The PDK used here is IHP SG13G2 with a modified .lib file: the timing, capacitance and power values were changed, while the .lef, .gds and wire RC files are unchanged. All results below are for the modified .lib, and differ from what the original PDK gives.

[config.mk]
export PLATFORM = ihp-sg13g2
export DESIGN_NAME = idft_conj_seq
export DESIGN_NICKNAME = d
export VERILOG_FILES = /design/src/rtl/idft_conj_seq.sv
export SDC_FILE = /design/constraint.sdc
export NUM_CORES = 1
export LEC_CHECK = 0
export BUFFER_PORTS_ARGS = -buffer_cell sg13g2_buf_2
export CAP_MARGIN = 20
export CORE_ASPECT_RATIO = 0.75
export CORE_UTILIZATION = 29
export CTS_BUF_LIST = sg13g2_buf_16
export DETAILED_ROUTE_END_ITERATION = 16
export GPL_TIMING_DRIVEN = 0
export LIB_FILES = /design/modified/sg13g2_stdcell_typ_1p20V_25C.lib
export PLACE_DENSITY = 0.64
export SLEW_MARGIN = 15
export SYNTH_ARGS = -nofsm -noshare
export SYNTH_HDL_FRONTEND = slang
export SYNTH_SLANG_ARGS = --single-unit
[constraint.sdc]
create_clock -name clk -period 1.9 [get_ports clk]
set_clock_uncertainty 0.2 [all_clocks]
set_input_delay 0 -clock clk [delete_from_list [all_inputs] [get_ports clk]]
set_output_delay 0 -clock clk [all_outputs]
set_load 0.01 [all_outputs]
[src/rtl/idft_conj_seq.sv]
// ---------------------------------------------------------------------------
// idft_conj_seq
//   Sequencer for the conjugate-trick inverse DFT:
//     IDFT(x) = conj(DFT(conj(x))) / N
//   It owns the shared complex sample RAM (IEEE-754 single precision, with
//   separate real and imaginary words) that sits around an external DFT engine.
//   Inverse request: conjugate the buffer in place, run the DFT, then
//   conjugate and scale the result in place.
//   Forward request: start the DFT engine and relay its completion.
//
// Ports
//   clk, rst                  clock; synchronous active-high reset
//   start, inverse            request pulse (sampled in IDLE only) and mode
//   busy, done                sequence in flight / one-cycle completion pulse
//   mem_addr, mem_rd_en,
//   mem_wr_en, mem_wdata_r/i  RAM port (read data returns one cycle later)
//   mem_rdata_r/i             RAM read data
//   dft_start, dft_done       handshake with the DFT engine
// ---------------------------------------------------------------------------
module idft_conj_seq #(
  parameter int LOG2N = 3,
  parameter bit SCALE = 1'b1
) (
  input  logic             clk,
  input  logic             rst,
  input  logic             start,
  input  logic             inverse,
  output logic             busy,
  output logic             done,
  output logic [LOG2N-1:0] mem_addr,
  output logic             mem_rd_en,
  output logic             mem_wr_en,
  output logic [31:0]      mem_wdata_r,
  output logic [31:0]      mem_wdata_i,
  input  logic [31:0]      mem_rdata_r,
  input  logic [31:0]      mem_rdata_i,
  output logic             dft_start,
  input  logic             dft_done
);

  // Dividing by N = 2**LOG2N amounts to subtracting LOG2N from the exponent.
  localparam logic [7:0] EXP_SHIFT = 8'(LOG2N);

  typedef enum logic [2:0] {
    S_IDLE, S_PRE_RD, S_PRE_WR, S_RUN, S_WAIT, S_POST_RD, S_POST_WR, S_FIN
  } state_e;

  state_e           state_q, state_d;
  logic [LOG2N-1:0] k_q, k_d;      // sample counter
  logic             inv_q, inv_d;  // mode captured together with start

  // Negate the imaginary part, folding -0 into +0 so that -0 is never emitted.
  function automatic logic [31:0] conj_im(input logic [31:0] w);
    conj_im = (w[30:0] == 31'd0) ? 32'h0 : {~w[31], w[30:0]};
  endfunction

  // Divide by N: Inf/NaN pass through unchanged; a result that would
  // underflow (including zero and denormal inputs) is flushed to +0.
  function automatic logic [31:0] scale_word(input logic [31:0] w);
    logic [7:0] e;
    e = w[30:23];
    if (e == 8'hFF)           scale_word = w;
    else if (e <= EXP_SHIFT)  scale_word = 32'h0;
    else                      scale_word = {w[31], e - EXP_SHIFT, w[22:0]};
  endfunction

  function automatic logic [31:0] post_word(input logic [31:0] w);
    post_word = SCALE ? scale_word(w) : w;
  endfunction

  // NOTE: combinational block with every output and next-state given a default
  // first, so that no path through the case statement can infer a latch.
  always_comb begin
    state_d     = state_q;
    k_d         = k_q;
    inv_d       = inv_q;
    busy        = (state_q != S_IDLE);
    done        = 1'b0;
    mem_addr    = '0;
    mem_rd_en   = 1'b0;
    mem_wr_en   = 1'b0;
    mem_wdata_r = 32'h0;
    mem_wdata_i = 32'h0;
    dft_start   = 1'b0;

    case (state_q)
      S_IDLE: begin
        if (start) begin
          inv_d   = inverse;
          k_d     = '0;
          state_d = inverse ? S_PRE_RD : S_RUN;
        end
      end
      S_PRE_RD: begin
        mem_rd_en = 1'b1;
        mem_addr  = k_q;
        state_d   = S_PRE_WR;
      end
      S_PRE_WR: begin
        // Gated by rst so that a write in flight when reset arrives is dropped.
        mem_wr_en   = ~rst;
        mem_addr    = k_q;
        mem_wdata_r = mem_rdata_r;
        mem_wdata_i = conj_im(mem_rdata_i);
        if (&k_q) begin
          k_d     = '0;
          state_d = S_RUN;
        end else begin
          k_d     = k_q + LOG2N'(1);
          state_d = S_PRE_RD;
        end
      end
      S_RUN: begin
        dft_start = 1'b1;
        state_d   = S_WAIT;
      end
      S_WAIT: begin
        if (dft_done) state_d = inv_q ? S_POST_RD : S_FIN;
      end
      S_POST_RD: begin
        mem_rd_en = 1'b1;
        mem_addr  = k_q;
        state_d   = S_POST_WR;
      end
      S_POST_WR: begin
        mem_wr_en   = ~rst;
        mem_addr    = k_q;
        mem_wdata_r = post_word(mem_rdata_r);
        mem_wdata_i = post_word(conj_im(mem_rdata_i));
        if (&k_q) begin
          k_d     = '0;
          state_d = S_FIN;
        end else begin
          k_d     = k_q + LOG2N'(1);
          state_d = S_POST_RD;
        end
      end
      S_FIN: begin
        done    = 1'b1;
        state_d = S_IDLE;
      end
      default: state_d = S_IDLE;
    endcase
  end

  // NOTE: sequential state uses non-blocking assignments only, so every flop
  // samples the values from before the clock edge.
  always_ff @(posedge clk) begin
    if (rst) begin
      state_q <= S_IDLE;
      k_q     <= '0;
      inv_q   <= 1'b0;
    end else begin
      state_q <= state_d;
      k_q     <= k_d;
      inv_q   <= inv_d;
    end
  end

endmodule

[ihp-sg13g2_excerpts/config.mk]
# Some lines of ihp-sg13g2/config.mk
# The design's config.mk overrides what is set with ?=.
export DONT_USE_CELLS += \
sg13g2_lgcp_1 \
sg13g2_sighold \
sg13g2_slgcp_1 \
sg13g2_dfrbp_2
export MIN_ROUTING_LAYER    ?= Metal2
export MAX_ROUTING_LAYER    ?= Metal5
[ihp-sg13g2_excerpts/tech.lef]
# Some lines of ihp-sg13g2/lef/sg13g2_tech.lef
LAYER Metal1
  TYPE ROUTING ;
  DIRECTION HORIZONTAL ;
  PITCH 0.42 ;
  WIDTH 0.16 ;
END Metal1
LAYER Metal2
  TYPE ROUTING ;
  DIRECTION VERTICAL ;
  PITCH 0.48 ;
  WIDTH 0.20 ;
END Metal2
LAYER Metal3
  TYPE ROUTING ;
  DIRECTION HORIZONTAL ;
  PITCH 0.42 ;
  WIDTH 0.20 ;
END Metal3
LAYER Metal4
  TYPE ROUTING ;
  DIRECTION VERTICAL ;
  PITCH 0.48 ;
  WIDTH 0.20 ;
END Metal4
LAYER Metal5
  TYPE ROUTING ;
  DIRECTION HORIZONTAL ;
  PITCH 0.42 ;
  WIDTH 0.20 ;
END Metal5
# Some lines of ihp-sg13g2/lef/sg13g2_stdcell.lef
SITE CoreSite
  CLASS CORE ;
  SIZE 0.48 BY 3.78 ;
END CoreSite
[ihp-sg13g2_excerpts/setRC.tcl]
# Some lines of ihp-sg13g2/setRC.tcl
# kohm/um and pF/um, for estimates until the routed wires are extracted.
set_layer_rc -layer Metal2 -resistance 2.53519E-03 -capacitance 1.69121E-04
set_layer_rc -layer Metal3 -resistance 1.54329E-03 -capacitance 1.82832E-04
set_layer_rc -layer Metal4 -resistance 6.31424E-04 -capacitance 1.66454E-04
set_layer_rc -layer Metal5 -resistance 6.84051E-04 -capacitance 8.57431E-05
set_wire_rc -signal -resistance 2.07259E-03 -capacitance 1.73072E-04
set_wire_rc -clock -resistance 2.48603E-03 -capacitance 1.44812E-04
[ihp-sg13g2_excerpts/modified/cells.lib]
/* Modified .lib (not the original IHP SG13G2 values) */
/* Excerpt of the modified library that the flow read. Cells: for some kinds of gate, the type with
   the most instances after synthesis of the first run. Some cells of the worst setup path after
   layout of the first run are included. Some of that path's arcs have their delay table, with only
   the index points near the path's slews and loads. Where several tables fit an arc's edges, the
   slowest sets its delay; tables that set no delay on this path are left out. The other tables are
   samples, cut to their first index points. Everything else is left out. */
/* /design/modified/sg13g2_stdcell_typ_1p20V_25C.lib (modified) */
library (sg13g2_stdcell_typ_1p20V_25C) {
  delay_model : table_lookup;
  capacitive_load_unit (1,pf);
  leakage_power_unit : "1pW";
  time_unit : "1ns";
  voltage_unit : "1V";
  nom_voltage : 1.2;
  power_lut_template (POWER_7x7ds1) {
    variable_1 : input_transition_time;
    variable_2 : total_output_net_capacitance;
  }
  lu_table_template (TIMING_DELAY_7x7ds1) {
    variable_1 : input_net_transition;
    variable_2 : total_output_net_capacitance;
  }
  power_lut_template (passive_POWER_7x1ds1) {
    variable_1 : input_transition_time;
  }
  cell (sg13g2_a21oi_1) {
    area : 9.072;
    cell_leakage_power : 155.689;
    pin (Y) {
      direction : "output";
      function : "!((A1*A2)+B1)";
      timing () {
        related_pin : "A1";
        timing_sense : negative_unate;
        timing_type : combinational;
        cell_rise (TIMING_DELAY_7x7ds1) {
          index_1 ("0.0186, 0.0966");
          index_2 ("0.001, 0.0234, 0.039");
          values ( \
            "0.0483175, 0.184064, 0.276798", \
            "0.0748272, 0.217497, 0.310668" \
          );
        }
      }
    }
    pin (A1) {
      direction : "input";
      capacitance : 0.00217002;
      rise_capacitance : 0.00214986;
      fall_capacitance : 0.00219018;
    }
    pin (A2) {
      direction : "input";
      capacitance : 0.00219563;
      rise_capacitance : 0.00222899;
      fall_capacitance : 0.00216228;
    }
    pin (B1) {
      direction : "input";
      capacitance : 0.00207237;
      rise_capacitance : 0.00212314;
      fall_capacitance : 0.00202161;
    }
  }
  cell (sg13g2_and2_1) {
    area : 9.072;
    cell_leakage_power : 240.818;
    pin (X) {
      direction : "output";
      function : "(A*B)";
      timing () {
        related_pin : "A";
        timing_sense : positive_unate;
        timing_type : combinational;
        cell_rise (TIMING_DELAY_7x7ds1) {
          index_1 ("0.0186, 0.0966");
          index_2 ("0.001, 0.0234");
          values ( \
            "0.101435, 0.206675", \
            "0.150685, 0.257415" \
          );
        }
      }
      internal_power () {
        related_pin : "B";
        rise_power (POWER_7x7ds1) {
          index_1 ("0.0186, 0.0966, 0.174");
          index_2 ("0.001, 0.0234");
          values ( \
            "0.00548293, 0.00576533", \
            "0.00530995, 0.00556275", \
            "0.00527844, 0.00548916" \
          );
        }
      }
    }
    pin (A) {
      direction : "input";
      capacitance : 0.00190692;
      rise_capacitance : 0.00190828;
      fall_capacitance : 0.00190556;
    }
    pin (B) {
      direction : "input";
      capacitance : 0.00190209;
      rise_capacitance : 0.00194212;
      fall_capacitance : 0.00186206;
    }
  }
  cell (sg13g2_buf_8) {
    area : 23.5872;
    cell_leakage_power : 741.178;
    pin (X) {
      direction : "output";
      function : "A";
      timing () {
        related_pin : "A";
        timing_sense : positive_unate;
        timing_type : combinational;
        cell_fall (TIMING_DELAY_7x7ds1) {
          index_1 ("0.0186, 0.0966");
          index_2 ("0.001, 0.1872");
          values ( \
            "0.0806922, 0.164588", \
            "0.128253, 0.213697" \
          );
        }
      }
      internal_power () {
        related_pin : "A";
        rise_power (POWER_7x7ds1) {
          index_1 ("0.0186, 0.0966");
          index_2 ("0.001, 0.1872");
          values ( \
            "0.0254651, 0.0283776", \
            "0.0249635, 0.0269788" \
          );
        }
      }
    }
    pin (A) {
      direction : "input";
      capacitance : 0.00753789;
      rise_capacitance : 0.00766379;
      fall_capacitance : 0.00741199;
    }
  }
  cell (sg13g2_dfrbpq_1) {
    area : 48.9888;
    cell_leakage_power : 571.778;
    pin (Q) {
      direction : "output";
      function : "IQ";
      timing () {
        related_pin : "CLK";
        timing_sense : non_unate;
        timing_type : rising_edge;
        cell_fall (TIMING_DELAY_7x7ds1) {
          index_1 ("0.0186, 0.0966, 0.174");
          index_2 ("0.001, 0.0234");
          values ( \
            "0.249942, 0.338771", \
            "0.310868, 0.399902", \
            "0.351827, 0.440813" \
          );
        }
      }
    }
    pin (CLK) {
      direction : "input";
      capacitance : 0.00235423;
      rise_capacitance : 0.00252395;
      fall_capacitance : 0.00215622;
      internal_power () {
        rise_power (passive_POWER_7x1ds1) {
          index_1 ("0.0186, 0.0966, 0.174");
          values ( \
            "0.00706995, 0.00682272, 0.00683962" \
          );
        }
      }
    }
    pin (D) {
      direction : "input";
      capacitance : 0.00120668;
      rise_capacitance : 0.0011981;
      fall_capacitance : 0.00121526;
    }
    pin (RESET_B) {
      direction : "input";
      capacitance : 0.00432366;
      rise_capacitance : 0.0043321;
      fall_capacitance : 0.00431662;
    }
    ff (IQ,IQN) {
      clear : "RESET_B'";
      clocked_on : "CLK";
      next_state : "D";
    }
  }
  cell (sg13g2_inv_1) {
    area : 5.4432;
    cell_leakage_power : 92.6147;
    pin (Y) {
      direction : "output";
      function : "!(A)";
      timing () {
        related_pin : "A";
        timing_sense : negative_unate;
        timing_type : combinational;
        cell_rise (TIMING_DELAY_7x7ds1) {
          index_1 ("0.0186, 0.0966, 0.174");
          index_2 ("0.001, 0.0234");
          values ( \
            "0.0195365, 0.0806521", \
            "0.0378417, 0.12101", \
            "0.0469863, 0.152978" \
          );
        }
      }
    }
    pin (A) {
      direction : "input";
      capacitance : 0.00289612;
      rise_capacitance : 0.00294839;
      fall_capacitance : 0.00284387;
    }
  }
  cell (sg13g2_mux2_1) {
    area : 18.144;
    cell_leakage_power : 421.24;
    pin (X) {
      direction : "output";
      function : "(!S*A0)+(S*A1)";
      timing () {
        related_pin : "A1";
        timing_sense : positive_unate;
        timing_type : combinational;
        cell_rise (TIMING_DELAY_7x7ds1) {
          index_1 ("0.0966, 0.174, 0.3294");
          index_2 ("0.001, 0.0234");
          values ( \
            "0.129325, 0.219882", \
            "0.156019, 0.249633", \
            "0.193779, 0.293956" \
          );
        }
      }
    }
    pin (A0) {
      direction : "input";
      capacitance : 0.00230786;
      rise_capacitance : 0.0023431;
      fall_capacitance : 0.00227261;
    }
    pin (A1) {
      direction : "input";
      capacitance : 0.00239423;
      rise_capacitance : 0.00242933;
      fall_capacitance : 0.00235913;
    }
    pin (S) {
      direction : "input";
      capacitance : 0.00419176;
      rise_capacitance : 0.00423017;
      fall_capacitance : 0.00415334;
    }
  }
  cell (sg13g2_nand2_1) {
    area : 7.2576;
    cell_leakage_power : 131.618;
    pin (Y) {
      direction : "output";
      function : "!(A*B)";
    }
    pin (A) {
      direction : "input";
      capacitance : 0.00305909;
      rise_capacitance : 0.0031033;
      fall_capacitance : 0.00301487;
    }
    pin (B) {
      direction : "input";
      capacitance : 0.00315681;
      rise_capacitance : 0.00328179;
      fall_capacitance : 0.00303181;
    }
  }
  cell (sg13g2_nand2_2) {
    area : 10.8864;
    pin (Y) {
      direction : "output";
      function : "!(A*B)";
      timing () {
        related_pin : "B";
        timing_sense : negative_unate;
        timing_type : combinational;
        cell_fall (TIMING_DELAY_7x7ds1) {
          index_1 ("0.0966, 0.174");
          index_2 ("0.001, 0.0468");
          values ( \
            "0.0562084, 0.16675", \
            "0.0693118, 0.197669" \
          );
        }
      }
    }
    pin (A) {
      direction : "input";
      capacitance : 0.00592712;
      rise_capacitance : 0.00602527;
      fall_capacitance : 0.00582897;
    }
    pin (B) {
      direction : "input";
      capacitance : 0.00605592;
      rise_capacitance : 0.00630945;
      fall_capacitance : 0.00580239;
    }
  }
  cell (sg13g2_nor2_1) {
    area : 7.2576;
    cell_leakage_power : 72.1434;
    pin (Y) {
      direction : "output";
      function : "!(A+B)";
    }
    pin (A) {
      direction : "input";
      capacitance : 0.00325353;
      rise_capacitance : 0.00322303;
      fall_capacitance : 0.00328402;
    }
    pin (B) {
      direction : "input";
      capacitance : 0.00312339;
      rise_capacitance : 0.00320226;
      fall_capacitance : 0.00304451;
    }
  }
  cell (sg13g2_nor2b_2) {
    area : 12.7008;
    pin (Y) {
      direction : "output";
      function : "!(A+!B_N)";
      timing () {
        related_pin : "A";
        timing_sense : negative_unate;
        timing_type : combinational;
        cell_rise (TIMING_DELAY_7x7ds1) {
          index_1 ("0.0186, 0.0966");
          index_2 ("0.001, 0.0468");
          values ( \
            "0.029493, 0.160241", \
            "0.0492531, 0.194153" \
          );
        }
      }
    }
    pin (A) {
      direction : "input";
      capacitance : 0.00606867;
      rise_capacitance : 0.00623594;
      fall_capacitance : 0.0059014;
    }
    pin (B_N) {
      direction : "input";
      capacitance : 0.0028681;
      rise_capacitance : 0.00291577;
      fall_capacitance : 0.00282043;
    }
  }
  cell (sg13g2_o21ai_1) {
    area : 9.072;
    cell_leakage_power : 221.62;
    pin (Y) {
      direction : "output";
      function : "!((A1+A2)*B1)";
      timing () {
        related_pin : "B1";
        timing_sense : negative_unate;
        timing_type : combinational;
        when : "(!A1 * A2)";
        cell_rise (TIMING_DELAY_7x7ds1) {
          index_1 ("0.0966, 0.174");
          index_2 ("0.001, 0.0234");
          values ( \
            "0.0739882, 0.217939", \
            "0.0925182, 0.271506" \
          );
        }
      }
    }
    pin (A1) {
      direction : "input";
      capacitance : 0.00313554;
      rise_capacitance : 0.00322169;
      fall_capacitance : 0.0030494;
    }
    pin (A2) {
      direction : "input";
      capacitance : 0.00310676;
      rise_capacitance : 0.00328061;
      fall_capacitance : 0.0029329;
    }
    pin (B1) {
      direction : "input";
      capacitance : 0.00298496;
      rise_capacitance : 0.00306865;
      fall_capacitance : 0.00290127;
    }
  }
  cell (sg13g2_or3_1) {
    area : 12.7008;
    cell_leakage_power : 158.5;
    pin (X) {
      direction : "output";
      function : "(A+B+C)";
      timing () {
        related_pin : "A";
        timing_sense : positive_unate;
        timing_type : combinational;
        cell_rise (TIMING_DELAY_7x7ds1) {
          index_1 ("0.0186, 0.0966, 0.174");
          index_2 ("0.001, 0.0234, 0.039");
          values ( \
            "0.0955435, 0.195652, 0.260342", \
            "0.156054, 0.256746, 0.321378", \
            "0.197194, 0.299502, 0.364077" \
          );
        }
      }
    }
    pin (A) {
      direction : "input";
      capacitance : 0.00223104;
      rise_capacitance : 0.00224014;
      fall_capacitance : 0.00222195;
    }
    pin (B) {
      direction : "input";
      capacitance : 0.00217376;
      rise_capacitance : 0.00220537;
      fall_capacitance : 0.00214216;
    }
    pin (C) {
      direction : "input";
      capacitance : 0.00206665;
      rise_capacitance : 0.00214948;
      fall_capacitance : 0.00198383;
    }
  }
  cell (sg13g2_tiehi) {
    area : 7.2576;
    cell_leakage_power : 50.5175;
    pin (L_HI) {
      direction : "output";
      function : "1";
    }
  }
  cell (sg13g2_xor2_1) {
    area : 14.5152;
    cell_leakage_power : 273.529;
    pin (X) {
      direction : "output";
      function : "(A^B)";
      timing () {
        related_pin : "A";
        timing_sense : non_unate;
        timing_type : combinational;
        cell_rise (TIMING_DELAY_7x7ds1) {
          index_1 ("0.0186, 0.0966, 0.174");
          index_2 ("0.001, 0.0234, 0.039");
          values ( \
            "0.0663606, 0.215454, 0.317567", \
            "0.0986937, 0.252857, 0.355303", \
            "0.11848, 0.284342, 0.387645" \
          );
        }
      }
    }
    pin (A) {
      direction : "input";
      capacitance : 0.00545801;
      rise_capacitance : 0.00552297;
      fall_capacitance : 0.00539304;
    }
    pin (B) {
      direction : "input";
      capacitance : 0.00487883;
      rise_capacitance : 0.00495593;
      fall_capacitance : 0.00480173;
    }
  }
}
Results with the modified .lib:
**The excerpt's cells in the synthesized netlist of the first run**

Instances and area:

| library cell | number | area (µm²) |
|---|---|---|
| and2_1 | 57 | 517.1 |
| nand2_1 | 16 | 116.1 |
| a21oi_1 | 13 | 117.9 |
| o21ai_1 | 13 | 117.9 |
| nor2_1 | 13 | 94.3 |
| dfrbpq_1 | 7 | 342.9 |
| buf_8 | 7 | 165.1 |
| mux2_1 | 6 | 108.9 |
| inv_1 | 6 | 32.7 |
| xor2_1 | 3 | 43.5 |
| or3_1 | 1 | 12.7 |
| tiehi | 1 | 7.3 |
| other types (16) | 61 | 662.1 |
| total | 204 | 2338.6 |

**Worst setup path after layout of the first run, arc by arc**

Loads are pin plus wire capacitance. Wire resistance can move a delay away from a plain table lookup.

- Path type: register to output
- Launch clock arrival: 0.1504 ns

Arc by arc:

| library cell | timing arc | edges | wire delay to the input (ns) | input transition (ns) | fanout | load (pF) | arc delay (ns) | arrival at the output (ns) |
|---|---|---|---|---|---|---|---|---|
| dfrbpq_1 | CLK to Q | rise to fall | 0.0000 | 0.0228 | 1 | 0.0093 | 0.2860 | 0.4364 |
| buf_8 | A to X | fall to fall | 0.0001 | 0.0603 | 2 | 0.0080 | 0.1093 | 0.5458 |
| buf_2 | A to X | fall to fall | 0.0001 | 0.0258 | 8 | 0.0348 | 0.1404 | 0.6862 |
| nor2b_2 | A to Y | fall to rise | 0.0002 | 0.0834 | 3 | 0.0092 | 0.0714 | 0.7578 |
| buf_2 | A to X | rise to rise | 0.0001 | 0.0620 | 3 | 0.0179 | 0.1318 | 0.8896 |
| buf_2 | A to X | rise to rise | 0.0002 | 0.0610 | 8 | 0.0483 | 0.1905 | 1.0804 |
| nand2_2 | B to Y | rise to fall | 0.0004 | 0.1346 | 6 | 0.0283 | 0.1335 | 1.2142 |
| o21ai_1 | B1 to Y | fall to rise | 0.0002 | 0.1076 | 1 | 0.0057 | 0.1079 | 1.3224 |
| mux2_1 | A1 to X | rise to rise | 0.0001 | 0.1405 | 1 | 0.0029 | 0.1522 | 1.4746 |
| buf_2 | A to X | rise to rise | 0.0000 | 0.0440 | 1 | 0.0120 | 0.1090 | 1.5837 |

- Arrival: 1.5838 ns
- Data required time: 1.7000 ns
- Setup slack: 0.1162 ns

Results with the modified .lib:
==> results.cfg, run 1 <==
[run_status]
status = completed

[worst_setup_path]
worstSetupPathType = reg2out
crit_start = state_q[0]
crit_end = mem_wdata_r[28]
cp.arrival_ns = 1.58
end_kind = primary output
r2r-start = state_q[0]
rrSetupSlack_ns = 0.22
r2r_end = k_q[2]
worst-r2r-cell-count = 8
crit_fanout = 8
cp.required_ns = 1.70
cp-start-kind = flop

[grt]
grt_pass1_wl_um = 13100
grt_use_total_pct = 7.39
grt_overflow = 0
antenna_found_initial = 0
grt_max_degree = 9
grt_pass1_vias = 1957

[clock_network]
cts_root_buf = buf_16
clock_sinks = 7
cts_buffers = 3
cts_buffer_depth = 2
h-tree-depth = 1
insertion_delay_ns = 0.15
clk_pin_slew_ns = 0.02
cts_tree = done

[synthesis]
yosys_warnings = 1
synth.distinct_cells = 28
ys_seq_area_share_pct = 14.7
avgSynthCellArea_um2 = 11.5
ys_seq_elements = 7
syn-instance-count = 204
syn_area_um2 = 2340

[floorplanning]
die_h_um = 113
dieArea_um2 = 15600
coreArea_um2 = 7800
tap_cells = 0
io-pin-count = 141
num_rows = 20
die_x_um = 139
start_util_pct = 30.0

[routing]
drc = 0
vias = 1877
totalWireLength_um = 8690
route.antenna.remaining_nets = 0
drt_iter0_drc = 64
routedWlPerCell_um = 23.8
vias_per_cell = 5.14
firstDrtPassIters = 4

[flow_run]
max_cap_viol_count = 0

[sta]
drv_fanout = 0
fin_crit_sh_pct = 93.9
worst_slew_pin_slew_ns = 0.243
finalWorstSetupSlack_ns = 0.116
slew_violations = 0
slew_headroom_pct = 90.3
hold_viol_final = 0
setup_viol = 0
setup-tns-final_ns = 0
hold_slack_ns = 0.0515
rsz0062_at_grt = false
period_needed_ns = 1.78
timing.fmax_mhz = 561

[layout]
fin_area_um2 = 3920
diodes = 0
drive_above_1_share_pct = 45.5
fin_nets = 435
syn_to_final_growth_pct = 67.5

[place]
placed_cell_area_um2 = 3690
post-dp-hpwl_um = 7680
gp_congestion = 0.604
portBuffers = 139
pre_cts_ws_ns = 0.0340

[power_and_ir_drop]
ir_drop_v = 0.000975
powerDensity_nw_per_um2 = 162
cellLeakagePower_nw = 256
total_power_uw = 636

[min_path]
worst_hold_path_type = in2out
[worst max-delay path: stages, from the launching register on]
cell	delay (ns)
dfrbpq_1	0.29
buf_8	0.11
buf_2	0.14
nor2b_2	0.07
buf_2	0.13
buf_2	0.19
nand2_2	0.13
o21ai_1	0.11
mux2_1	0.15
buf_2	0.11
[metal layers]
layer	routed length, um	share of wire (%)	track usage (%)
Metal3	5010	58	14.7
Metal4	58	0.67	0
Metal5	0	0	0
Metal2	3620	42	14.8
[cell usage after synthesis]
| master | instances | area share [%] |
|---|---|---|
| buf_4 | 3 | 1.9 |
| buf_8 | 7 | 7.1 |
| nand3b_1 | 2 | 1.1 |
| nand3_1 | 7 | 2.7 |
| inv_1 | 6 | 1.4 |
| nor4_2 | 2 | 1.9 |
| and3_1 | 1 | 0.54 |
| nor2b_1 | 5 | 1.9 |
| and2_1 | 57 | 22 |
| mux2_1 | 6 | 4.7 |
| tiehi | 1 | 0.31 |
| nor3_1 | 9 | 3.5 |
| or3_1 | 1 | 0.54 |
| o21ai_1 | 13 | 5.0 |
| or2_1 | 1 | 0.39 |
| nand2b_1 | 6 | 2.3 |
| a21oi_1 | 13 | 5.0 |
| buf_2 | 3 | 1.2 |
| a22oi_1 | 3 | 1.4 |
| nand2_1 | 16 | 5.0 |
| a21o_1 | 7 | 3.8 |
| nand4_1 | 4 | 1.9 |
| xor2_1 | 3 | 1.9 |
| nor4_1 | 6 | 2.8 |
| nor2_1 | 13 | 4.0 |
| nor2_2 | 1 | 0.47 |
| dfrbpq_1 | 7 | 15 |
| xnor2_1 | 1 | 0.62 |
[worst min path at each step]
stage / from / end / slack, ns / cells past startpoint
after floorplan: rst / mem_wr_en / -0.16 / 1
after global placement: rst / inv_q / 0.03 / 2
after detailed placement: rst / inv_q / 0.03 / 2
after CTS: start / k_q[1] / 0.04 / 3
after global routing: start / k_q[2] / 0.07 / 3
final: mem_rdata_i[30] / mem_wdata_i[30] / 0.05 / 4
[state kept, by name (all words and copies together) (netlist names)]
register,count
state_q,3
k_q,3
inv_q,1
[cell type report]
type                       count  area (um^2)
buffer                        13          245
clock inverter                 1         5.44
multi-input combinational    177         1730
inverter                       6         32.7
fill                         497         3880
tie                            7         50.8
timing repair buffer         151         1380
sequential                     7          343
clock buffer                   3          136
[report_power, final]
group / switching, mW / internal [mW]
sequential: 0.00434 / 0.136
clock: 0.0483 / 0.159
combinational: 0.155 / 0.133
[cells by family (layout without fill, tap and decap cells)]
logic type | Yosys count | after routing | synth area share, %
flops | 7 | 7 | 14.7
other cells | 1 | 7 | 0.310
xor+xnor | 4 | 4 | 2.48
simple gates | 131 | 131 | 51.1
compound gates | 36 | 36 | 15.3
mux | 6 | 6 | 4.65
buf+inv | 19 | 174 | 11.5
[layout by cell type, fill, tap and decap left out, types with 6 or more instances in the layout]
cell,Yosys,final
tiehi,1,7
a21o_1,7,7
nand2b_1,6,6
buf_8,7,8
a21oi_1,13,13
buf_2,3,148
nand3_1,7,7
o21ai_1,13,13
inv_1,6,7
nor4_1,6,6
nor3_1,9,9
dfrbpq_1,7,7
nand2_1,16,15
nor2_1,13,13
mux2_1,6,6
and2_1,57,57
[stage by stage]
| step | utilization (%) | std cells |
|---|---|---|
| final | 50.2 | 365 |
| after CTS | 49.7 | 362 |
| after detailed placement | 47.3 | 356 |
| after global routing | 50.2 | 365 |
| after global placement | 46.7 | 349 |
| after floorplan | - | 210 |
[timing repair]
| item | in CTS | in global routing |
|---|---|---|
| hold buffers | 2 | 0 |
| setup buffers | 0 | 3 |
| gates resized for setup | 5 | 4 |
| pin swaps | 0 | 1 |
| endpoints found under the hold margin | 5 | 0 |
| endpoints found under the setup margin | 38 | 39 |
Note: power is estimated with default switching activity, not from simulation.
==> inputs of run 2 (changes only) <==
--- a/config.mk
+++ b/config.mk
@@ -14,6 +14,7 @@
 export GPL_TIMING_DRIVEN = 0
 export LIB_FILES = /design/modified/sg13g2_stdcell_typ_1p20V_25C.lib
 export PLACE_DENSITY = 0.64
+export RECOVER_POWER = 100
 export SLEW_MARGIN = 15
 export SYNTH_ARGS = -nofsm -noshare
 export SYNTH_HDL_FRONTEND = slang
Results with the modified .lib:
==> run 2 against run 1 <==
  * Sequential power hardly changed
  * Register-to-register slack hardly changed
  * Core utilization is 1.4 points lower
  * Flip-flop and latch count stayed put
==> results.cfg, run 2 (synthesized netlist as in run 1, its figures left out) <==
[routing]
routedWlPerCell_um = 23.6
drc = 0
firstDrtPassIters = 4
route.antenna.remaining_nets = 0
totalWireLength_um = 8630
vias_per_cell = 5.12
drt_iter0_drc = 47
vias = 1867

[sta]
timing.fmax_mhz = 561
hold_viol_final = 0
worst_slew_pin_slew_ns = 0.237
period_needed_ns = 1.78
rsz0062_at_grt = false
slew_headroom_pct = 90.5
finalWorstSetupSlack_ns = 0.117
fin_crit_sh_pct = 93.9
drv_fanout = 0
setup-tns-final_ns = 0
setup_viol = 0
slew_violations = 0

[floorplanning]
io-pin-count = 141
tap_cells = 0
die_x_um = 139
start_util_pct = 30.0
dieArea_um2 = 15600
num_rows = 20
die_h_um = 113
coreArea_um2 = 7800

[power_and_ir_drop]
intPower_uw = 418
ir_drop_v = 0.00117
pwr-share-seq_pct = 22.5
powerDensity_nw_per_um2 = 164
cellLeakagePower_nw = 252
comb_power_share_pct = 44.2
p_sw_uw = 206
p_sw_share_pct = 33.0
p_clk_share_pct = 33.3

[grt]
grt_overflow = 0
grt_use_total_pct = 7.39
antenna_found_initial = 0
grt_pass1_vias = 1957
grt_pass1_wl_um = 13100
grt_max_degree = 9

[place]
post-dp-hpwl_um = 7680
gp_congestion = 0.604
portBuffers = 139
pre_cts_ws_ns = 0.0340

[worst_setup_path]
end_kind = primary output
path_delay_family = buffers and inverters
path_cells = buf_8 > buf_2 > nor2b_2 > buf_2 > buf_2 > nand2_2 > o21ai_1 > mux2_1 > buf_2
worst-r2r-cell-count = 8
cp.required_ns = 1.70
r2r_end = k_q[2]
rrSetupSlack_ns = 0.22
cp-start-kind = flop
cp_slowest_cell = dfrbpq_1
max_stage_delay_ns = 0.29
worstSetupPathType = reg2out
crit_fanout = 8
r2r-start = state_q[0]
path_buf_inv = 5
crit_path_frequent_cell = buf_2
cp.arrival_ns = 1.58

[clock_network]
cts_buffer_depth = 2
insertion_delay_ns = 0.15
cts_root_buf = buf_16
clk_pin_slew_ns = 0.02
cts_buffers = 3
clock_sinks = 7
h-tree-depth = 1
cts_tree = done

[run_status]
status = completed

[min_path]
timing.hold.worst_endpoint = k_q[1]
whs_path_depth = 3
worstHoldStart = start
worst_hold_path_type = in2reg

[layout]
final_common_cell = buf_2
fin_nets = 435
top_regs = k_q x3, state_q x3, inv_q x1
final_cell_mix = 88 x buf_2, 64 x buf_1, 57 x and2_1, 15 x nand2_1
syn_to_final_growth_pct = 62.8
drive_above_1_share_pct = 29.0
diodes = 0

[flow_run]
max_cap_viol_count = 0
-- run 2: cell count changes in the layout (fill, tap and decap cells not counted) --
cell   previous run  this run
buf_1             4        64
buf_2           148        88
-- run 2: worst register-to-register path, stage by stage, from the launching register on --
cell	delay, ns
dfrbpq_1	0.29
buf_8	0.11
buf_2	0.14
nor2b_2	0.07
buf_2	0.13
buf_2	0.19
nand3_1	0.13
xor2_1	0.14
nor3_1	0.08
-- run 2: power groups by stage --
stage	clock network (mW)	logic (mW)	registers (mW)
after floorplan	0	0.147	0.140
after global placement	0	0.272	0.141
after detailed placement	0	0.279	0.141
after CTS	0.213	0.284	0.141
after global routing	0.220	0.306	0.142
final	0.208	0.276	0.140
-- run 2: worst max path at each step --
| stage | end | slack (ns) | start | cells after the start |
|---|---|---|---|---|
| 2_1_floorplan | inv_q | 0.53 | state_q[2] | 5 |
| 3_3_place_gp | mem_wdata_i[26] | 0.41 | state_q[1] | 7 |
| 3_5_place_dp | mem_wdata_r[28] | 0.03 | state_q[0] | 9 |
| 4_1_cts | mem_wdata_i[9] | 0.01 | state_q[0] | 9 |
| 5_1_grt | mem_wdata_r[18] | 0.006 | state_q[0] | 9 |
| 6_report | mem_wdata_r[28] | 0.12 | state_q[0] | 9 |
-- run 2: per-layer routing --
metal	global-route usage (%)	vias up	routed length, um
Metal4	0	0	39
Metal5	0	-	0
Metal1	-	1006	-
Metal3	14.7	8	4970
Metal2	14.8	853	3620
-- run 2: per-stage QoR --
step / std cells / utilization, % / hold slack [ns] / area [um^2] / power (mW)
2_1_floorplan: 210 / - / -0.164 / 2380 / 0.287
3_3_place_gp: 349 / 46.7 / 0.0323 / 3640 / 0.413
3_5_place_dp: 356 / 47.3 / 0.0337 / 3690 / 0.420
4_1_cts: 362 / 49.7 / 0.0422 / 3880 / 0.637
5_1_grt: 365 / 48.8 / 0.0657 / 3810 / 0.667
6_report: 365 / 48.8 / 0.0523 / 3810 / 0.624
-- run 2: layout make-up --
type	count	area (um^2)
buffer	13	245
clock buffer	3	136
clock inverter	1	5.44
fill	538	3990
inverter	6	32.7
multi-input combinational	177	1730
sequential	7	343
tie	7	50.8
timing repair buffer	151	1270
-- run 2: what timing repair did --
| item | CTS | global route |
|---|---|---|
| setup buffers | 0 | 3 |
| gates resized for setup | 5 | 4 |
| pin swaps | 0 | 1 |
| hold buffers | 2 | 0 |
| setup endpoints to repair | 38 | 39 |
| endpoints found under the hold margin | 5 | 0 |
==> inputs of run 3 (changes only) <==
--- a/config.mk
+++ b/config.mk
@@ -5,7 +5,7 @@
 export SDC_FILE = /design/constraint.sdc
 export NUM_CORES = 1
 export LEC_CHECK = 0
-export BUFFER_PORTS_ARGS = -buffer_cell sg13g2_buf_2
+export BUFFER_PORTS_ARGS = -buffer_cell sg13g2_buf_4
 export CAP_MARGIN = 20
 export CORE_ASPECT_RATIO = 0.75
 export CORE_UTILIZATION = 29
Results with the modified .lib:
==> run 3 against run 2 <==
  * Routed wire length rose by 8.6%
  * Setup slack improved by 0.022 ns
  * Total power rose by 7.4%
  * Die area did not move
  * Clock-buffer cell count did not move
  * Clock power barely moved
  * Sequential power barely moved
  * Critical path depth fell by 2
  * Core utilization rose by 8.9 points
  * Critical endpoint is now mem_wdata_i[27]
  * Largest power group unchanged
==> results.cfg, run 3 (synthesized netlist as in run 1, its figures left out) <==
[run_status]
status = completed

[place]
portBuffers = 139
gp_congestion = 0.615
pre_cts_ws_ns = 0.0321
post-dp-hpwl_um = 8450
placed_cell_area_um2 = 4450
dpl.cell_count = 356

[clock_network]
clk_pin_slew_ns = 0.02
cts_tree = done
clock_sinks = 7
cts_buffers = 3
h-tree-depth = 1
cts_buffer_depth = 2
insertion_delay_ns = 0.15
cts_root_buf = buf_16

[grt]
grt_pass1_wl_um = 13900
grt_max_degree = 9
antenna_found_initial = 0
grt_overflow = 0
grt_pass1_vias = 1926
grt_use_total_pct = 8.00

[layout]
seqCellArea_um2 = 343
top_regs = k_q x3, state_q x3, inv_q x1
syn_to_final_growth_pct = 92.6
postLayoutCoreUtil_pct = 57.7
multiInputGateArea_um2 = 1730
final_common_cell = buf_4
final_cell_mix = 100 x buf_4, 57 x and2_1, 31 x buf_1, 15 x nand2_1
fin_area_um2 = 4500
drive_above_1_share_pct = 33.7
fin_cells = 365
fin_nets = 435
diodes = 0
fillers = 470

[power_and_ir_drop]
p_sw_uw = 209
powerDensity_nw_per_um2 = 149
ir_drop_v = 0.00243
cellLeakagePower_nw = 237
total_power_uw = 671
pwr-share-seq_pct = 20.9
p_sw_share_pct = 31.1
p_clk_share_pct = 30.9
comb_power_share_pct = 48.1
intPower_uw = 461

[floorplanning]
die_x_um = 139
io-pin-count = 141
coreArea_um2 = 7800
num_rows = 20
tap_cells = 0
start_util_pct = 30.0
die_h_um = 113
dieArea_um2 = 15600

[min_path]
timing.hold.worst_endpoint = k_q[1]
worstHoldStart = start
whs_path_depth = 3
worst_hold_path_type = in2reg

[sta]
hold_viol_final = 0
timing.fmax_mhz = 568
setup_viol = 0
worst_slew_pin_slew_ns = 0.222
period_needed_ns = 1.76
finalWorstSetupSlack_ns = 0.139
rsz0062_at_grt = false
hold_slack_ns = 0.0575
setup-tns-final_ns = 0
slew_violations = 0
slew_headroom_pct = 91.1
drv_fanout = 0
fin_crit_sh_pct = 92.7

[worst_setup_path]
end_kind = primary output
crit_start = state_q[2]
r2r_end = k_q[2]
r2r-start = state_q[0]
cp.required_ns = 1.70
cp.arrival_ns = 1.56
worstSetupPathType = reg2out
cp-start-kind = flop
rrSetupSlack_ns = 0.25
crit_fanout = 8
worst-r2r-cell-count = 8

[routing]
route.antenna.remaining_nets = 0
totalWireLength_um = 9370
vias_per_cell = 5.18
drc = 0
routedWlPerCell_um = 25.7
vias = 1890
firstDrtPassIters = 4
drt_iter0_drc = 63

[flow_run]
max_cap_viol_count = 0
[run 3: layer usage]
metal	global-route usage [%]	up-vias	wire, um
Metal4	0	0	68
Metal3	16.0	24	5460
Metal1	-	1008	-
Metal5	0	-	0
Metal2	15.9	858	3840
[run 3: cell type report]
type	instances	share of cell area, %
flip-flops and latches	7	7.61
tie cells	7	1.13
multi-input cells	177	38.4
clock inverters	1	0.121
clock buffers	3	3.02
repair buffers	151	43.4
inverters	6	0.725
plain buffers	13	5.60
[run 3: worst max-delay path by stage]
stage,cells past startpoint,slack (ns),end
finish,7,0.14,mem_wdata_i[27]
global route,9,0.02,mem_wdata_i[26]
CTS,9,0.0008,mem_wdata_i[26]
detailed placement,9,0.03,mem_wdata_i[26]
global placement,7,0.37,mem_wdata_i[26]
floorplan,5,0.53,inv_q
[run 3: critical path, stage by stage (launching register included)]
cell           delay [ns]
dfrbpq_1             0.29
buf_8                0.12
buf_2                0.11
buf_1                0.22
inv_1                0.17
o21ai_1              0.17
a21oi_1              0.09
dlygate4sd1_1        0.24
[run 3: power groups by stage]
| stage | logic (mW) | clock network [mW] | registers, mW |
|---|---|---|---|
| 2_1_floorplan | 0.147 | 0 | 0.140 |
| 3_3_place_gp | 0.328 | 0 | 0.141 |
| 3_5_place_dp | 0.332 | 0 | 0.142 |
| 4_1_cts | 0.337 | 0.211 | 0.141 |
| 5_1_grt | 0.355 | 0.222 | 0.142 |
| 6_report | 0.323 | 0.208 | 0.140 |
[run 3: what timing repair did]
action,in CTS,in global routing
pin swaps,0,5
endpoints found under the hold margin,7,0
hold buffers,2,0
setup endpoints to repair,39,38
setup buffers,0,3
resized for setup,4,8
